**src/rtl/modular_adder_pkg.sv**
```systemverilog
// Shared types and the parallel-prefix combine operator for the modular adder.
package modular_adder_pkg;

  localparam int N_DEF = 7;

  typedef struct packed {
    logic g;
    logic p;
  } gp_t;

  // (gh,ph) o (gl,pl) = (gh | ph&gl, ph&pl)
  function automatic gp_t prefix_op(input gp_t hi, input gp_t lo);
    gp_t r;
    r.g = hi.g | (hi.p & lo.g);
    r.p = hi.p & lo.p;
    return r;
  endfunction

endpackage

```
**src/rtl/modular_adder_prefix_network.sv**
```systemverilog
// Sklansky parallel-prefix network: group generate G[i:0] for every bit position.
module prefix_network
  import modular_adder_pkg::*;
#(
  parameter int N = N_DEF
) (
  input  logic [N-1:0] g_i,
  input  logic [N-1:0] p_i,
  output logic [N-1:0] grp_g_o
);

  localparam int L = $clog2(N);

  gp_t node [0:L][0:N-1];

  for (genvar i = 0; i < N; i++) begin : g_leaf
    assign node[0][i] = {g_i[i], p_i[i]};
  end

  // At level l, every node whose bit l is set absorbs the last node of the lower block.
  for (genvar l = 0; l < L; l++) begin : g_lvl
    for (genvar i = 0; i < N; i++) begin : g_col
      if (((i >> l) & 1) == 1) begin : g_op
        assign node[l+1][i] = prefix_op(node[l][i], node[l][((i >> l) << l) - 1]);
      end else begin : g_pass
        assign node[l+1][i] = node[l][i];
      end
    end
  end

  for (genvar i = 0; i < N; i++) begin : g_out
    assign grp_g_o[i] = node[L][i].g;
  end

endmodule

```
**src/rtl/modular_adder.sv**
```systemverilog
// Modulo adder: sum = carry(a+b+k) ? (a+b+k) mod 2^N : a+b, with k = 2^N - M.
// Define MODULAR_ADDER_IN_REG_EN to register the inputs first (latency 2 instead of 1).
module modular_adder
  import modular_adder_pkg::*;
#(
  parameter int N = N_DEF
) (
  input  logic         clk,
  input  logic         rst_n,
  input  logic         in_valid,
  input  logic [N-1:0] a,
  input  logic [N-1:0] b,
  input  logic [N-1:0] k,
  output logic [N-1:0] sum,
  output logic         sum_valid,
  output logic         wrap
);

  // Handshake: in_valid is a one-way strobe with no ready; every cycle it is high
  // is accepted, and sum_valid pulses for exactly one cycle per accepted operation.

  logic [N-1:0] a_s, b_s, k_s;
  logic         vld_s;

`ifdef MODULAR_ADDER_IN_REG_EN
  logic [N-1:0] a_q, b_q, k_q;
  logic         vld_q;

  always_ff @(posedge clk or negedge rst_n) begin
    if (!rst_n) begin
      a_q   <= '0;
      b_q   <= '0;
      k_q   <= '0;
      vld_q <= 1'b0;
    end else begin
      a_q   <= a;
      b_q   <= b;
      k_q   <= k;
      vld_q <= in_valid;
    end
  end

  assign a_s   = a_q;
  assign b_s   = b_q;
  assign k_s   = k_q;
  assign vld_s = vld_q;
`else
  assign a_s   = a;
  assign b_s   = b;
  assign k_s   = k;
  assign vld_s = in_valid;
`endif

  // Plain path operands
  logic [N-1:0] g, p, h;
  assign g = a_s & b_s;
  assign p = a_s ^ b_s;
  assign h = a_s ^ b_s;

  // Enveloped path: carry-save a+b+k into (h', c'), then form g'/p' against c' shifted up
  logic [N-1:0] hp, cp, cp_sh, gp_v, pp_v;
  assign hp    = a_s ^ b_s ^ k_s;
  assign cp    = (a_s & b_s) | (a_s & k_s) | (b_s & k_s);
  assign cp_sh = {cp[N-2:0], 1'b0};
  assign gp_v  = hp & cp_sh;
  assign pp_v  = hp ^ cp_sh;

  logic [N-1:0] grp_g, grp_gp;

  prefix_network #(.N(N)) u_prefix_plain (
    .g_i     (g),
    .p_i     (p),
    .grp_g_o (grp_g)
  );

  prefix_network #(.N(N)) u_prefix_env (
    .g_i     (gp_v),
    .p_i     (pp_v),
    .grp_g_o (grp_gp)
  );

  // Plain carry-out is not needed: a+b never overflows when the plain path is chosen.
  logic unused_plain_cout;
  assign unused_plain_cout = grp_g[N-1];

  logic [N-1:0] s_plain, s_env;
  logic         sel;
  assign s_plain = h ^ {grp_g[N-2:0], 1'b0};
  assign s_env   = pp_v ^ {grp_gp[N-2:0], 1'b0};
  assign sel     = cp[N-1] | grp_gp[N-1];

  logic [N-1:0] sum_q, sum_d;
  logic         wrap_q, wrap_d;
  logic         valid_q;

  always_comb begin
    sum_d  = sum_q;
    wrap_d = wrap_q;
    if (vld_s) begin
      sum_d  = sel ? s_env : s_plain;
      wrap_d = sel;
    end
  end

  always_ff @(posedge clk or negedge rst_n) begin
    if (!rst_n) begin
      sum_q   <= '0;
      wrap_q  <= 1'b0;
      valid_q <= 1'b0;
    end else begin
      sum_q   <= sum_d;
      wrap_q  <= wrap_d;
      valid_q <= vld_s;
    end
  end

  assign sum       = sum_q;
  assign wrap      = wrap_q;
  assign sum_valid = valid_q;

endmodule

```
**config.mk**
```make
export PLATFORM = asap7
export DESIGN_NAME = modular_adder
export DESIGN_NICKNAME = d
export VERILOG_FILES = /design/src/rtl/modular_adder_pkg.sv /design/src/rtl/modular_adder_prefix_network.sv /design/src/rtl/modular_adder.sv
export SDC_FILE = /design/constraint.sdc
export NUM_CORES = 1
export LEC_CHECK = 0
export BUFFER_PORTS_ARGS = -buffer_cell BUFx4_ASAP7_75t_R
export CAP_MARGIN = 5
export CORE_UTILIZATION = 40
export CORNER = BC
export DETAILED_ROUTE_END_ITERATION = 8
export PLACE_DENSITY = 0.74
export SLEW_MARGIN = 20
export SYNTH_ARGS = -nofsm -noshare
export SYNTH_HDL_FRONTEND = slang
export SYNTH_SLANG_ARGS = --single-unit
```
**constraint.sdc**
```tcl
# times in ps, capacitances in fF
create_clock -name clk -period 824 [get_ports clk]
set_clock_uncertainty 5 [all_clocks]
set_input_delay 206 -clock clk [delete_from_list [all_inputs] [get_ports clk]]
set_output_delay 206 -clock clk [all_outputs]
set_load 1 [all_outputs]
```
==> flow_results.xml, run 1 <==
<?xml version="1.0" encoding="UTF-8"?>
<metrics>
  <group name="floorplan">
    <metric name="start_util" unit="%">41.7</metric>
    <metric name="die_w" unit="µm">8.42</metric>
    <metric name="rows" unit="">23</metric>
    <metric name="boundaryPins" unit="">33</metric>
    <metric name="core" unit="µm²">39.6</metric>
    <metric name="die-area" unit="µm²">70.9</metric>
    <metric name="die_h" unit="µm">8.42</metric>
  </group>
  <group name="worst_setup_path">
    <metric name="cp-endpoint" unit="">sum[5]</metric>
    <metric name="critical_path_required" unit="ps">843</metric>
    <metric name="cp-start-kind" unit="">input port</metric>
    <metric name="worstSetupPathType" unit="">in2reg</metric>
    <metric name="minimum_setup_slack_among_reg_to_reg_paths" unit="ps">728</metric>
    <metric name="setup.worst_path.end_class" unit="">flop</metric>
    <metric name="worst_r2r_endpoint" unit="">sum[1]</metric>
    <metric name="ff2ff_path_depth" unit="">2</metric>
    <metric name="worstReg2RegStart" unit="">sum[1]</metric>
    <metric name="cp-startpoint" unit="">b[3]</metric>
    <metric name="critPathArrivalTime" unit="ps">475</metric>
    <metric name="cp_max_fo" unit="">5</metric>
  </group>
  <group name="grt">
    <metric name="grt_use_total" unit="%">5.48</metric>
    <metric name="grt_pass1_vias" unit="">1220</metric>
    <metric name="grt_max_degree" unit="">11</metric>
    <metric name="grt_pass1_wl" unit="µm">495</metric>
    <metric name="gr-usage-m4" unit="%">2.22</metric>
    <metric name="use_m3" unit="%">12.3</metric>
    <metric name="gr-usage-m2" unit="%">10.4</metric>
    <metric name="grt-busiest-layer" unit="">M3</metric>
    <metric name="grt_overflow" unit="">0</metric>
  </group>
  <group name="cells_and_area">
    <metric name="finish.net_count" unit="">206</metric>
    <metric name="drive_gt1_share" unit="%">48.5</metric>
    <metric name="post-route-cell-area" unit="µm²">21.8</metric>
    <metric name="filler_cell_count" unit="">216</metric>
    <metric name="areaGrowthSynthToFinish" unit="%">31.8</metric>
    <metric name="diodes" unit="">0</metric>
  </group>
  <group name="clock_network">
    <metric name="cts.sink_count" unit="">9</metric>
    <metric name="clkLatencyLatePin" unit="ps">28</metric>
    <metric name="clk_pin_slew" unit="ps">12</metric>
    <metric name="ctsLongestPathBuffers" unit="">2</metric>
    <metric name="post_cts_resize_count" unit="">0</metric>
    <metric name="cts_hold_buffers" unit="">0</metric>
    <metric name="clock_buffers_created_by_tritoncts" unit="">3</metric>
    <metric name="cts_post_setup_buffers_inserted" unit="">0</metric>
    <metric name="cts_tree" unit="">built</metric>
    <metric name="root_buf_cell" unit="">BUFx2_ASAP7_75t_R</metric>
    <metric name="htree_levels" unit="">1</metric>
  </group>
  <group name="drt">
    <metric name="number_of_antenna_violating_nets_in_the_routed_design" unit="">0</metric>
    <metric name="vias_per_cell" unit="">5.35</metric>
    <metric name="route.m3.wl" unit="µm">150</metric>
    <metric name="drt-m2-wl" unit="µm">97</metric>
    <metric name="post-route-drc-count" unit="">0</metric>
    <metric name="detailroute.via_count" unit="">1151</metric>
    <metric name="first_pass_iters" unit="">4</metric>
    <metric name="drt-wirelength-per-cell" unit="µm">1.32</metric>
    <metric name="total_routed_wirelength" unit="µm">284</metric>
    <metric name="wl_m4" unit="µm">27</metric>
    <metric name="drt_first_iter_violations" unit="">12</metric>
  </group>
  <group name="sta">
    <metric name="min_period" unit="ps">456</metric>
    <metric name="period_share" unit="%">55.4</metric>
    <metric name="setup_repair_after_global_routing_missed_its_margin" unit="">false</metric>
    <metric name="setup-tns-final" unit="ps">0</metric>
    <metric name="setup_viol_count_final" unit="">0</metric>
    <metric name="fin_worst_hold_slack" unit="ps">34.7</metric>
    <metric name="headroom_to_the_max_slew_limit" unit="%">65.8</metric>
    <metric name="timing_worst_slew_pin_value" unit="ps">109</metric>
    <metric name="final_hold_viol_count" unit="">0</metric>
    <metric name="fmax" unit="GHz">2.19</metric>
    <metric name="finalMaxSlewViolations" unit="">0</metric>
  </group>
  <group name="power_and_ir_drop">
    <metric name="internal_power" unit="mW">0.0657</metric>
    <metric name="seq_power_share" unit="%">23.4</metric>
    <metric name="power_switching" unit="mW">0.0358</metric>
    <metric name="leakage" unit="nW">12.7</metric>
    <metric name="power_frac_comb" unit="%">65.1</metric>
    <metric name="power_switching_share" unit="%">35.3</metric>
    <metric name="clkPwrFrac" unit="%">11.5</metric>
    <metric name="power-per-cell-area" unit="nW/µm²">4660</metric>
    <metric name="max-vdd-ir-drop" unit="mV">1.11</metric>
  </group>
  <group name="synth">
    <metric name="synthesis.instances" unit="">125</metric>
    <metric name="ys_seq_elements" unit="">9</metric>
    <metric name="synth_seq_area_share" unit="%">20.7</metric>
    <metric name="synthesis.area" unit="µm²">16.5</metric>
    <metric name="synth_area_per_cell" unit="µm²">0.132</metric>
    <metric name="yosys_warnings" unit="">1</metric>
    <metric name="post_synth_num_cell_types" unit="">31</metric>
  </group>
  <group name="outcome">
    <metric name="status" unit="">finished clean</metric>
  </group>
  <group name="placement">
    <metric name="port_buffers" unit="">32</metric>
    <metric name="finalWeightedCongestion" unit="">0.485</metric>
    <metric name="place.detailed.hpwl" unit="µm">267</metric>
    <metric name="placed_cell_area" unit="µm²">21.5</metric>
  </group>
  <group name="worst_hold_path">
    <metric name="worstHoldPathCells" unit="">1</metric>
    <metric name="holdCritPathClass" unit="">reg2reg</metric>
  </group>
  <group name="flow_run">
    <metric name="max_cap_viol_count" unit="">0</metric>
  </group>
</metrics>
-- cells in the mapped netlist --
cell type                 n  area, µm²
AO222x2_ASAP7_75t_R       1      0.175
NAND2x1_ASAP7_75t_R       5      0.437
XNOR2x2_ASAP7_75t_R      11       1.76
OA21x2_ASAP7_75t_R        3      0.306
XOR2x1_ASAP7_75t_R        1      0.175
XOR2x2_ASAP7_75t_R        3      0.481
INVx1_ASAP7_75t_R        32       1.40
OR3x1_ASAP7_75t_R         5      0.437
AO21x1_ASAP7_75t_R        2      0.175
INVx2_ASAP7_75t_R         3      0.175
OR5x1_ASAP7_75t_R         1      0.117
OAI21x1_ASAP7_75t_R       1      0.117
AO31x2_ASAP7_75t_R        2      0.467
AND3x2_ASAP7_75t_R        1      0.102
AND2x2_ASAP7_75t_R        3      0.262
AO211x2_ASAP7_75t_R       1      0.233
AOI21x1_ASAP7_75t_R       2      0.233
AO21x2_ASAP7_75t_R        2      0.204
AND4x1_ASAP7_75t_R        1      0.102
FAx1_ASAP7_75t_R         12       2.45
OA222x2_ASAP7_75t_R       2      0.350
NOR2x1_ASAP7_75t_R        2      0.175
XNOR2x1_ASAP7_75t_R       1      0.175
AND2x4_ASAP7_75t_R        1      0.146
MAJx2_ASAP7_75t_R         4      0.525
OA31x2_ASAP7_75t_R        4      0.875
TIEHIx1_ASAP7_75t_R       1     0.0437
DFFASRHQNx1_ASAP7_75t_R   9       3.41
AOI22x1_ASAP7_75t_R       1      0.146
AND3x1_ASAP7_75t_R        3      0.262
OA211x2_ASAP7_75t_R       5      0.583
-- metrics by stage --
| step | setup slack (ps) | utilization, % | cells | power, mW |
|---|---|---|---|---|
| floorplan | 374 | - | 133 | 0.0731 |
| finish | 368 | 55.0 | 215 | 0.101 |
| detailed placement | 337 | 54.2 | 211 | 0.0907 |
| CTS | 366 | 55.0 | 215 | 0.102 |
| global route | 355 | 55.0 | 215 | 0.105 |
| global placement | 343 | 54.2 | 211 | 0.0896 |
-- critical path: stages --
cell	delay (ps)
BUFx4_ASAP7_75t_R	16
INVx1_ASAP7_75t_R	10
FAx1_ASAP7_75t_R	87
AO222x2_ASAP7_75t_R	50
AND3x2_ASAP7_75t_R	17
FAx1_ASAP7_75t_R	17
XNOR2x2_ASAP7_75t_R	30
OA211x2_ASAP7_75t_R	21
AO21x2_ASAP7_75t_R	18
-- state kept, by name (all words and copies together), names as in the netlist --
signal and flops:
wrap 1, sum 7, sum_valid 1
-- layout make-up --
cell class | count | area (µm²) | area share [%]
Clock buffer | 4 | 0.292 | 1.34
Inverter | 35 | 1.57 | 7.24
Multi-Input combinational cell | 80 | 11.5 | 52.7
Sequential cell | 9 | 3.41 | 15.7
Tap cell | 46 | 1.34 | 6.17
Tie cell | 9 | 0.394 | 1.81
Timing Repair Buffer | 32 | 3.27 | 15.0
-- placed cells by master, fill, tap and decap left out --
cell type / n
AND2x2_ASAP7_75t_R: 3
AND2x4_ASAP7_75t_R: 1
AND3x1_ASAP7_75t_R: 3
AND3x2_ASAP7_75t_R: 1
AND4x1_ASAP7_75t_R: 1
AO211x2_ASAP7_75t_R: 1
AO21x1_ASAP7_75t_R: 2
AO21x2_ASAP7_75t_R: 2
AO222x2_ASAP7_75t_R: 1
AO31x2_ASAP7_75t_R: 2
AOI21x1_ASAP7_75t_R: 2
AOI22x1_ASAP7_75t_R: 1
BUFx2_ASAP7_75t_R: 4
BUFx4_ASAP7_75t_R: 32
DFFASRHQNx1_ASAP7_75t_R: 9
FAx1_ASAP7_75t_R: 12
INVx1_ASAP7_75t_R: 32
INVx2_ASAP7_75t_R: 3
MAJx2_ASAP7_75t_R: 4
NAND2x1_ASAP7_75t_R: 5
NOR2x1_ASAP7_75t_R: 2
OA211x2_ASAP7_75t_R: 5
OA21x2_ASAP7_75t_R: 3
OA222x2_ASAP7_75t_R: 2
OA31x2_ASAP7_75t_R: 4
OAI21x1_ASAP7_75t_R: 1
OR3x1_ASAP7_75t_R: 5
OR5x1_ASAP7_75t_R: 1
TIEHIx1_ASAP7_75t_R: 9
XNOR2x1_ASAP7_75t_R: 1
XNOR2x2_ASAP7_75t_R: 11
XOR2x1_ASAP7_75t_R: 1
XOR2x2_ASAP7_75t_R: 3
-- cell families after synthesis --
group,count (synthesis),synth area share [%]
xor gates and xnor gates,16,15.7
AOI/OAI and AO/OA,26,23.4
buffers and inverters,35,9.54
adders and majority gates,16,18.0
and+or+nand+nor,22,12.4
DFF,9,20.7
other,1,0.265
-- layer usage --
| metal | vias up | part of all wire (%) |
|---|---|---|
| M1 | 457 | - |
| M4 | 15 | 9.5 |
| M7 | - | 0 |
| M2 | 629 | 34 |
| M6 | 0 | 0 |
| M5 | 0 | 3.2 |
| M3 | 50 | 53 |
-- power groups by stage --
stage                     sequential (mW)  combinational, mW  clock [mW]
after floorplan                    0.0238             0.0493           0
after global placement             0.0240             0.0656           0
after detailed placement           0.0240             0.0667           0
after CTS                          0.0238             0.0667      0.0119
after global routing               0.0240             0.0691      0.0122
final                              0.0237             0.0660      0.0117
-- how the worst min path moves through the flow --
stage / from / slack, ps / to
detailed placement: sum[4] / 35 / sum[4]
global placement: sum[4] / 34 / sum[4]
global route: sum[2] / 36 / sum[2]
floorplan: sum[4] / 32 / sum[4]
finish: sum[4] / 35 / sum[4]
CTS: sum[4] / 35 / sum[4]
Note: power is estimated with default switching activity, not from simulation.
==> run 2: changes to the inputs <==
ABC_AREA = 1   (was unset)
clock period = 470 ps   (was 824 ps; I/O delays follow)
==> run 2 against run 1 <==
Area after synthesis is 1.9% higher. Design area is essentially flat. Clock power increased by 79%. Critical path depth grew 2. Worst setup slack got worse by 220 ps. Via count down 3.5%. Synthesized cell count is 7.2% higher. Critical path type unchanged. Wire length decreased by 8.1%. Die area rose by 1.5%. Power is 72% higher.
==> flow_results.xml, run 2 <==
<?xml version="1.0" encoding="UTF-8"?>
<metrics>
  <group name="drt">
    <metric name="drt-wirelength-per-cell" unit="µm">1.18</metric>
    <metric name="detailroute.via_count" unit="">1111</metric>
    <metric name="number_of_antenna_violating_nets_in_the_routed_design" unit="">0</metric>
    <metric name="post-route-drc-count" unit="">0</metric>
    <metric name="total_routed_wirelength" unit="µm">261</metric>
    <metric name="vias_per_cell" unit="">5.00</metric>
    <metric name="drt_first_iter_violations" unit="">15</metric>
    <metric name="first_pass_iters" unit="">2</metric>
  </group>
  <group name="clock_network">
    <metric name="post_cts_resize_count" unit="">0</metric>
    <metric name="cts_tree" unit="">built</metric>
    <metric name="htree_levels" unit="">1</metric>
    <metric name="ctsLongestPathBuffers" unit="">2</metric>
    <metric name="clk_pin_slew" unit="ps">12</metric>
    <metric name="cts_hold_buffers" unit="">0</metric>
    <metric name="cts.sink_count" unit="">9</metric>
    <metric name="clkLatencyLatePin" unit="ps">28</metric>
    <metric name="clock_buffers_created_by_tritoncts" unit="">3</metric>
    <metric name="cts_post_setup_buffers_inserted" unit="">0</metric>
    <metric name="root_buf_cell" unit="">BUFx2_ASAP7_75t_R</metric>
  </group>
  <group name="cells_and_area">
    <metric name="finish.cell_count_without_fillers" unit="">222</metric>
    <metric name="most_common_cell_after_layout_fill_and_taps_aside" unit="">BUFx4_ASAP7_75t_R</metric>
    <metric name="diodes" unit="">0</metric>
    <metric name="post-route-cell-area" unit="µm²">21.7</metric>
    <metric name="finish.utilization" unit="%">54.5</metric>
    <metric name="final_cell_mix" unit="">BUFx4_ASAP7_75t_R, INVx1_ASAP7_75t_R, NAND2x1_ASAP7_75t_R, NOR2x1_ASAP7_75t_R</metric>
    <metric name="drive_gt1_share" unit="%">35.8</metric>
    <metric name="largest_register_ffs" unit="">7</metric>
    <metric name="filler_cell_count" unit="">237</metric>
    <metric name="areaGrowthSynthToFinish" unit="%">29.2</metric>
    <metric name="finish.net_count" unit="">213</metric>
  </group>
  <group name="sta">
    <metric name="timing_worst_slew_pin_value" unit="ps">96.6</metric>
    <metric name="setup-tns-final" unit="ps">0</metric>
    <metric name="fmax" unit="GHz">3.07</metric>
    <metric name="period_share" unit="%">69.4</metric>
    <metric name="headroom_to_the_max_slew_limit" unit="%">69.8</metric>
    <metric name="final_worst_setup_slack" unit="ps">144</metric>
    <metric name="finalMaxSlewViolations" unit="">0</metric>
    <metric name="final_hold_viol_count" unit="">0</metric>
    <metric name="fin_worst_hold_slack" unit="ps">41.5</metric>
    <metric name="min_period" unit="ps">326</metric>
    <metric name="setup_repair_after_global_routing_missed_its_margin" unit="">false</metric>
    <metric name="setup_viol_count_final" unit="">0</metric>
  </group>
  <group name="power_and_ir_drop">
    <metric name="leakage" unit="nW">12.4</metric>
    <metric name="power-per-cell-area" unit="nW/µm²">8020</metric>
    <metric name="fin_total_pwr" unit="mW">0.174</metric>
    <metric name="max-vdd-ir-drop" unit="mV">1.76</metric>
  </group>
  <group name="placement">
    <metric name="placed_cell_area" unit="µm²">21.4</metric>
    <metric name="finalWeightedCongestion" unit="">0.467</metric>
    <metric name="number_of_instances_in_the_placed_design" unit="">218</metric>
    <metric name="port_buffers" unit="">32</metric>
    <metric name="place.detailed.hpwl" unit="µm">259</metric>
    <metric name="dp_worst_slack" unit="ps">114</metric>
  </group>
  <group name="synth">
    <metric name="yosys_warnings" unit="">1</metric>
    <metric name="combinational_family_with_the_most_area_after_synthesis" unit="">simple AND/OR/NAND/NOR gates</metric>
    <metric name="synth-adder-area-share" unit="%">14.6</metric>
    <metric name="async_reset_ff_share" unit="%">100</metric>
    <metric name="synth_top_cell_by_area" unit="">DFFASRHQNx1_ASAP7_75t_R</metric>
    <metric name="synth_seq_area_share" unit="%">20.3</metric>
    <metric name="yosys.area_share.simple" unit="%">22.8</metric>
    <metric name="yosys.area.top_type_share" unit="%">20.3</metric>
    <metric name="synth_xor_area_share" unit="%">12.4</metric>
    <metric name="synthesis.area" unit="µm²">16.8</metric>
    <metric name="post_synth_num_cell_types" unit="">25</metric>
    <metric name="synth_common_cells" unit="">INVx1_ASAP7_75t_R, NAND2x1_ASAP7_75t_R, NOR2x1_ASAP7_75t_R</metric>
    <metric name="ys_seq_elements" unit="">9</metric>
    <metric name="yosys_most_used_dff" unit="">DFFASRHQNx1_ASAP7_75t_R</metric>
    <metric name="synth_top_cells_by_area" unit="">DFFASRHQNx1_ASAP7_75t_R, FAx1_ASAP7_75t_R, OAI21x1_ASAP7_75t_R</metric>
    <metric name="yosys.cell_count.top_type" unit="">INVx1_ASAP7_75t_R</metric>
    <metric name="synth-compound-area-share" unit="%">18.7</metric>
    <metric name="synthesis.instances" unit="">134</metric>
    <metric name="synth_area_per_cell" unit="µm²">0.126</metric>
  </group>
  <group name="worst_hold_path">
    <metric name="holdCritPathClass" unit="">reg2reg</metric>
  </group>
  <group name="worst_setup_path">
    <metric name="critPathArrivalTime" unit="ps">335</metric>
    <metric name="setup.worst_path.end_class" unit="">flop</metric>
    <metric name="worst_path_largest_cell_delay" unit="ps">67</metric>
    <metric name="cp_common_cell" unit="">NAND2x1_ASAP7_75t_R</metric>
    <metric name="critical_path_required" unit="ps">479</metric>
    <metric name="worstPathCellList" unit="">BUFx4, INVx1, FAx1, NAND2x1, NAND2x1, AOI21x1, INVx4, NAND2x2, NAND3x2, AND2x2, OAI21x1</metric>
    <metric name="cpMaxStageDelayCell" unit="">FAx1_ASAP7_75t_R</metric>
    <metric name="worstSetupPathType" unit="">in2reg</metric>
    <metric name="cp_max_fo" unit="">11</metric>
    <metric name="cp-start-kind" unit="">input port</metric>
  </group>
  <group name="grt">
    <metric name="grt_pass1_vias" unit="">1223</metric>
    <metric name="grt_overflow" unit="">0</metric>
    <metric name="grt_pass1_wl" unit="µm">481</metric>
    <metric name="grt_use_total" unit="%">5.32</metric>
    <metric name="grt_max_degree" unit="">12</metric>
  </group>
  <group name="floorplan">
    <metric name="die_h" unit="µm">8.49</metric>
    <metric name="die_w" unit="µm">8.49</metric>
    <metric name="boundaryPins" unit="">33</metric>
    <metric name="core" unit="µm²">39.9</metric>
    <metric name="rows" unit="">23</metric>
    <metric name="start_util" unit="%">42.2</metric>
    <metric name="die-area" unit="µm²">72.0</metric>
  </group>
  <group name="flow_run">
    <metric name="max_cap_viol_count" unit="">0</metric>
  </group>
  <group name="outcome">
    <metric name="status" unit="">finished clean</metric>
  </group>
</metrics>
## run 2: cell families after synthesis
| kind of cell | after synthesis |
|---|---|
| and+or+nand+nor | 38 |
| buffers and inverters | 34 |
| AOI/OAI and AO/OA | 27 |
| xor gates and xnor gates | 13 |
| adders and majority gates | 12 |
| DFF | 9 |
| other | 1 |
## run 2: metal layers
| layer | wire length, µm | global-route usage (%) | part of all wire, % | vias to the layer above |
|---|---|---|---|---|
| M6 | 0 | 0 | 0 | 0 |
| M4 | 15 | 1.01 | 5.7 | 23 |
| M1 | - | - | - | 447 |
| M2 | 81 | 10.2 | 31 | 597 |
| M3 | 140 | 11.3 | 54 | 44 |
| M7 | 0 | 0 | 0 | - |
| M5 | 24 | 3.44 | 9.2 | 0 |
## run 2: layout make-up
type / count / area, µm² / area share, %
Clock buffer: 4 / 0.292 / 1.34
Inverter: 32 / 1.52 / 6.98
Multi-Input combinational cell: 90 / 11.5 / 53.0
Sequential cell: 9 / 3.41 / 15.7
Tap cell: 46 / 1.34 / 6.17
Tie cell: 9 / 0.394 / 1.81
Timing Repair Buffer: 32 / 3.27 / 15.0
## run 2: final timing paths
check	startpoint	endpoint	slack, ps	cells past startpoint
max	b[1]	sum[0]	144	11
min	sum[3]	sum[3]	41	3
max reg2reg	sum[5]	sum[5]	381	3
min reg2reg	sum[3]	sum[3]	41	3
max in group asynchronous	rst_n	sum[0]	366	1
min in group asynchronous	rst_n	sum[4]	82	1
## run 2: power by group
group,switching [mW],internal (mW),leakage [nW]
clock network,0.00965,0.0112,0.174
registers,0.00239,0.0363,1.07
logic,0.0576,0.0570,11.2
## run 2: critical path, delay by kind of cell
kind	cells	cell delay, ps
AOI/OAI and AO/OA	2	25
adders and majority gates	1	67
buffers and inverters	3	38
and+or+nand+nor	5	86
==> run 3: changes to the inputs <==
PLACE_DENSITY = 0.76   (was 0.74)
clock period = 300 ps   (was 470 ps; I/O delays follow)
==> run 3 against run 2 <==
Core utilization rose by 2.0 points. Wire length rose by 7.3%. Critical path depth did not move. Hold slack got worse by 2.4 ps. Power rose by 61%. Sequential power rose by 57%. Combinational power rose by 63%. First-iteration DRC count fell by 20%. Clock-buffer cell count did not move. Design area rose by 3.6%. Via count rose by 4.0%. Clock power rose by 57%. Largest cell class unchanged. Largest power group unchanged.
==> flow_results.xml, run 3 (synthesis results as in run 2) <==
<?xml version="1.0" encoding="UTF-8"?>
<metrics>
  <group name="outcome">
    <metric name="status" unit="">finished clean</metric>
  </group>
  <group name="power_and_ir_drop">
    <metric name="fin_total_pwr" unit="mW">0.280</metric>
    <metric name="max-vdd-ir-drop" unit="mV">2.76</metric>
    <metric name="leakage" unit="nW">13.0</metric>
    <metric name="power-per-cell-area" unit="nW/µm²">12400</metric>
  </group>
  <group name="drt">
    <metric name="drt-wirelength-per-cell" unit="µm">1.21</metric>
    <metric name="drt_first_iter_violations" unit="">12</metric>
    <metric name="wl_m4" unit="µm">23</metric>
    <metric name="post-route-drc-count" unit="">0</metric>
    <metric name="number_of_antenna_violating_nets_in_the_routed_design" unit="">0</metric>
    <metric name="vias_per_cell" unit="">5.00</metric>
    <metric name="drt-m2-wl" unit="µm">82</metric>
    <metric name="first_pass_iters" unit="">2</metric>
    <metric name="detailroute.via_count" unit="">1155</metric>
    <metric name="route.m3.wl" unit="µm">151</metric>
    <metric name="total_routed_wirelength" unit="µm">280</metric>
  </group>
  <group name="sta">
    <metric name="fin_worst_hold_slack" unit="ps">39.1</metric>
    <metric name="min_period" unit="ps">280</metric>
    <metric name="setup_repair_after_global_routing_missed_its_margin" unit="">false</metric>
    <metric name="finalMaxSlewViolations" unit="">0</metric>
    <metric name="period_share" unit="%">93.2</metric>
    <metric name="fmax" unit="GHz">3.58</metric>
    <metric name="final_hold_viol_count" unit="">0</metric>
    <metric name="timing_worst_slew_pin_value" unit="ps">67.2</metric>
    <metric name="headroom_to_the_max_slew_limit" unit="%">79.0</metric>
    <metric name="setup-tns-final" unit="ps">0</metric>
    <metric name="setup_viol_count_final" unit="">0</metric>
  </group>
  <group name="placement">
    <metric name="placed_cell_area" unit="µm²">22.2</metric>
    <metric name="place.detailed.hpwl" unit="µm">275</metric>
    <metric name="finalWeightedCongestion" unit="">0.478</metric>
    <metric name="port_buffers" unit="">32</metric>
  </group>
  <group name="worst_setup_path">
    <metric name="critPathArrivalTime" unit="ps">289</metric>
    <metric name="cp-start-kind" unit="">input port</metric>
    <metric name="cp_common_cell" unit="">NAND2x1_ASAP7_75t_R</metric>
    <metric name="cpMaxStageDelayCell" unit="">FAx1_ASAP7_75t_R</metric>
    <metric name="cp_max_fo" unit="">11</metric>
    <metric name="critical_path_required" unit="ps">309</metric>
    <metric name="worstPathCellList" unit="">BUFx4, INVx1, FAx1, NAND2x1, NAND2x1, AOI21x1, INVx4, NAND2x2, NAND3x2, AND2x2, OAI21x1</metric>
    <metric name="worst_path_largest_cell_delay" unit="ps">64</metric>
    <metric name="setup.worst_path.end_class" unit="">flop</metric>
    <metric name="worstSetupPathType" unit="">in2reg</metric>
  </group>
  <group name="floorplan">
    <metric name="rows" unit="">23</metric>
    <metric name="die_h" unit="µm">8.49</metric>
    <metric name="start_util" unit="%">42.2</metric>
    <metric name="die_w" unit="µm">8.49</metric>
    <metric name="die-area" unit="µm²">72.0</metric>
    <metric name="core" unit="µm²">39.9</metric>
    <metric name="boundaryPins" unit="">33</metric>
  </group>
  <group name="clock_network">
    <metric name="clk_pin_slew" unit="ps">13</metric>
    <metric name="ctsLongestPathBuffers" unit="">2</metric>
    <metric name="cts_tree" unit="">built</metric>
    <metric name="root_buf_cell" unit="">BUFx2_ASAP7_75t_R</metric>
    <metric name="cts.sink_count" unit="">9</metric>
    <metric name="clkLatencyLatePin" unit="ps">28</metric>
    <metric name="cts_hold_buffers" unit="">0</metric>
    <metric name="cts_post_setup_buffers_inserted" unit="">0</metric>
    <metric name="post_cts_resize_count" unit="">0</metric>
    <metric name="clock_buffers_created_by_tritoncts" unit="">3</metric>
    <metric name="htree_levels" unit="">1</metric>
  </group>
  <group name="cells_and_area">
    <metric name="post-route-cell-area" unit="µm²">22.5</metric>
    <metric name="most_common_cell_after_layout_fill_and_taps_aside" unit="">BUFx4_ASAP7_75t_R</metric>
    <metric name="filler_cell_count" unit="">229</metric>
    <metric name="finish.net_count" unit="">222</metric>
    <metric name="final_cell_mix" unit="">BUFx4_ASAP7_75t_R, INVx1_ASAP7_75t_R, NAND2x1_ASAP7_75t_R, NOR2x1_ASAP7_75t_R</metric>
    <metric name="diodes" unit="">0</metric>
    <metric name="areaGrowthSynthToFinish" unit="%">33.9</metric>
    <metric name="drive_gt1_share" unit="%">38.9</metric>
    <metric name="largest_register_ffs" unit="">7</metric>
  </group>
  <group name="grt">
    <metric name="grt_overflow" unit="">0</metric>
    <metric name="grt_pass1_vias" unit="">1236</metric>
    <metric name="grt_pass1_wl" unit="µm">503</metric>
    <metric name="grt_max_degree" unit="">12</metric>
    <metric name="grt_use_total" unit="%">5.58</metric>
  </group>
  <group name="worst_hold_path">
    <metric name="holdCritPathClass" unit="">in2async</metric>
  </group>
  <group name="flow_run">
    <metric name="max_cap_viol_count" unit="">0</metric>
  </group>
</metrics>
-- run 3: critical path, delay by kind of cell --
kind                       cells  cell delay [ps]
AOI/OAI and AO/OA              2               25
adders and majority gates      1               64
buffers and inverters          3               34
and+or+nand+nor                5               87
-- run 3: power breakdown --
part           switching, mW  total [mW]  leakage, nW  internal [mW]
sequential           0.00367      0.0606         1.07         0.0569
combinational         0.0925       0.187         11.8         0.0943
clock                 0.0152      0.0328        0.174         0.0176
total                  0.111       0.280         13.0          0.169
-- run 3: layer usage --
layer | vias to the layer above | global-route usage, % | share of wire (%)
M1 | 465 | - | -
M2 | 616 | 10.0 | 29
M3 | 54 | 12.4 | 54
M4 | 20 | 1.13 | 8.2
M5 | 0 | 3.56 | 7.9
M6 | 0 | 0 | 0
M7 | - | 0 | 0
-- run 3: final timing paths --
check,slack (ps),startpoint,endpoint,cells past startpoint
max,20,b[1],sum[0],11
max in group asynchronous,238,rst_n,sum[2],1
min,39,rst_n,sum_valid,1
min in group clk,41,sum[3],sum[3],3
min reg2reg,41,sum[3],sum[3],3
max reg2reg,212,sum[5],sum[5],3
-- run 3: through the flow --
step,setup slack (ps),utilization (%),cells
final,20.3,56.4,231
after global routing,12.1,56.4,231
after CTS,19.6,56.4,231
after detailed placement,-9.38,55.7,227
after global placement,-2.88,55.7,227
after floorplan,15.1,-,142
-- run 3: area by class of cell --
cell class / count / area, µm² / share of cell area, %
Multi-Input combinational cell: 90 / 11.5 / 51.1
Timing Repair Buffer: 41 / 4.05 / 18.0
Sequential cell: 9 / 3.41 / 15.1
Inverter: 32 / 1.52 / 6.73
Tap cell: 46 / 1.34 / 5.95
Tie cell: 9 / 0.394 / 1.75
Clock buffer: 4 / 0.292 / 1.29
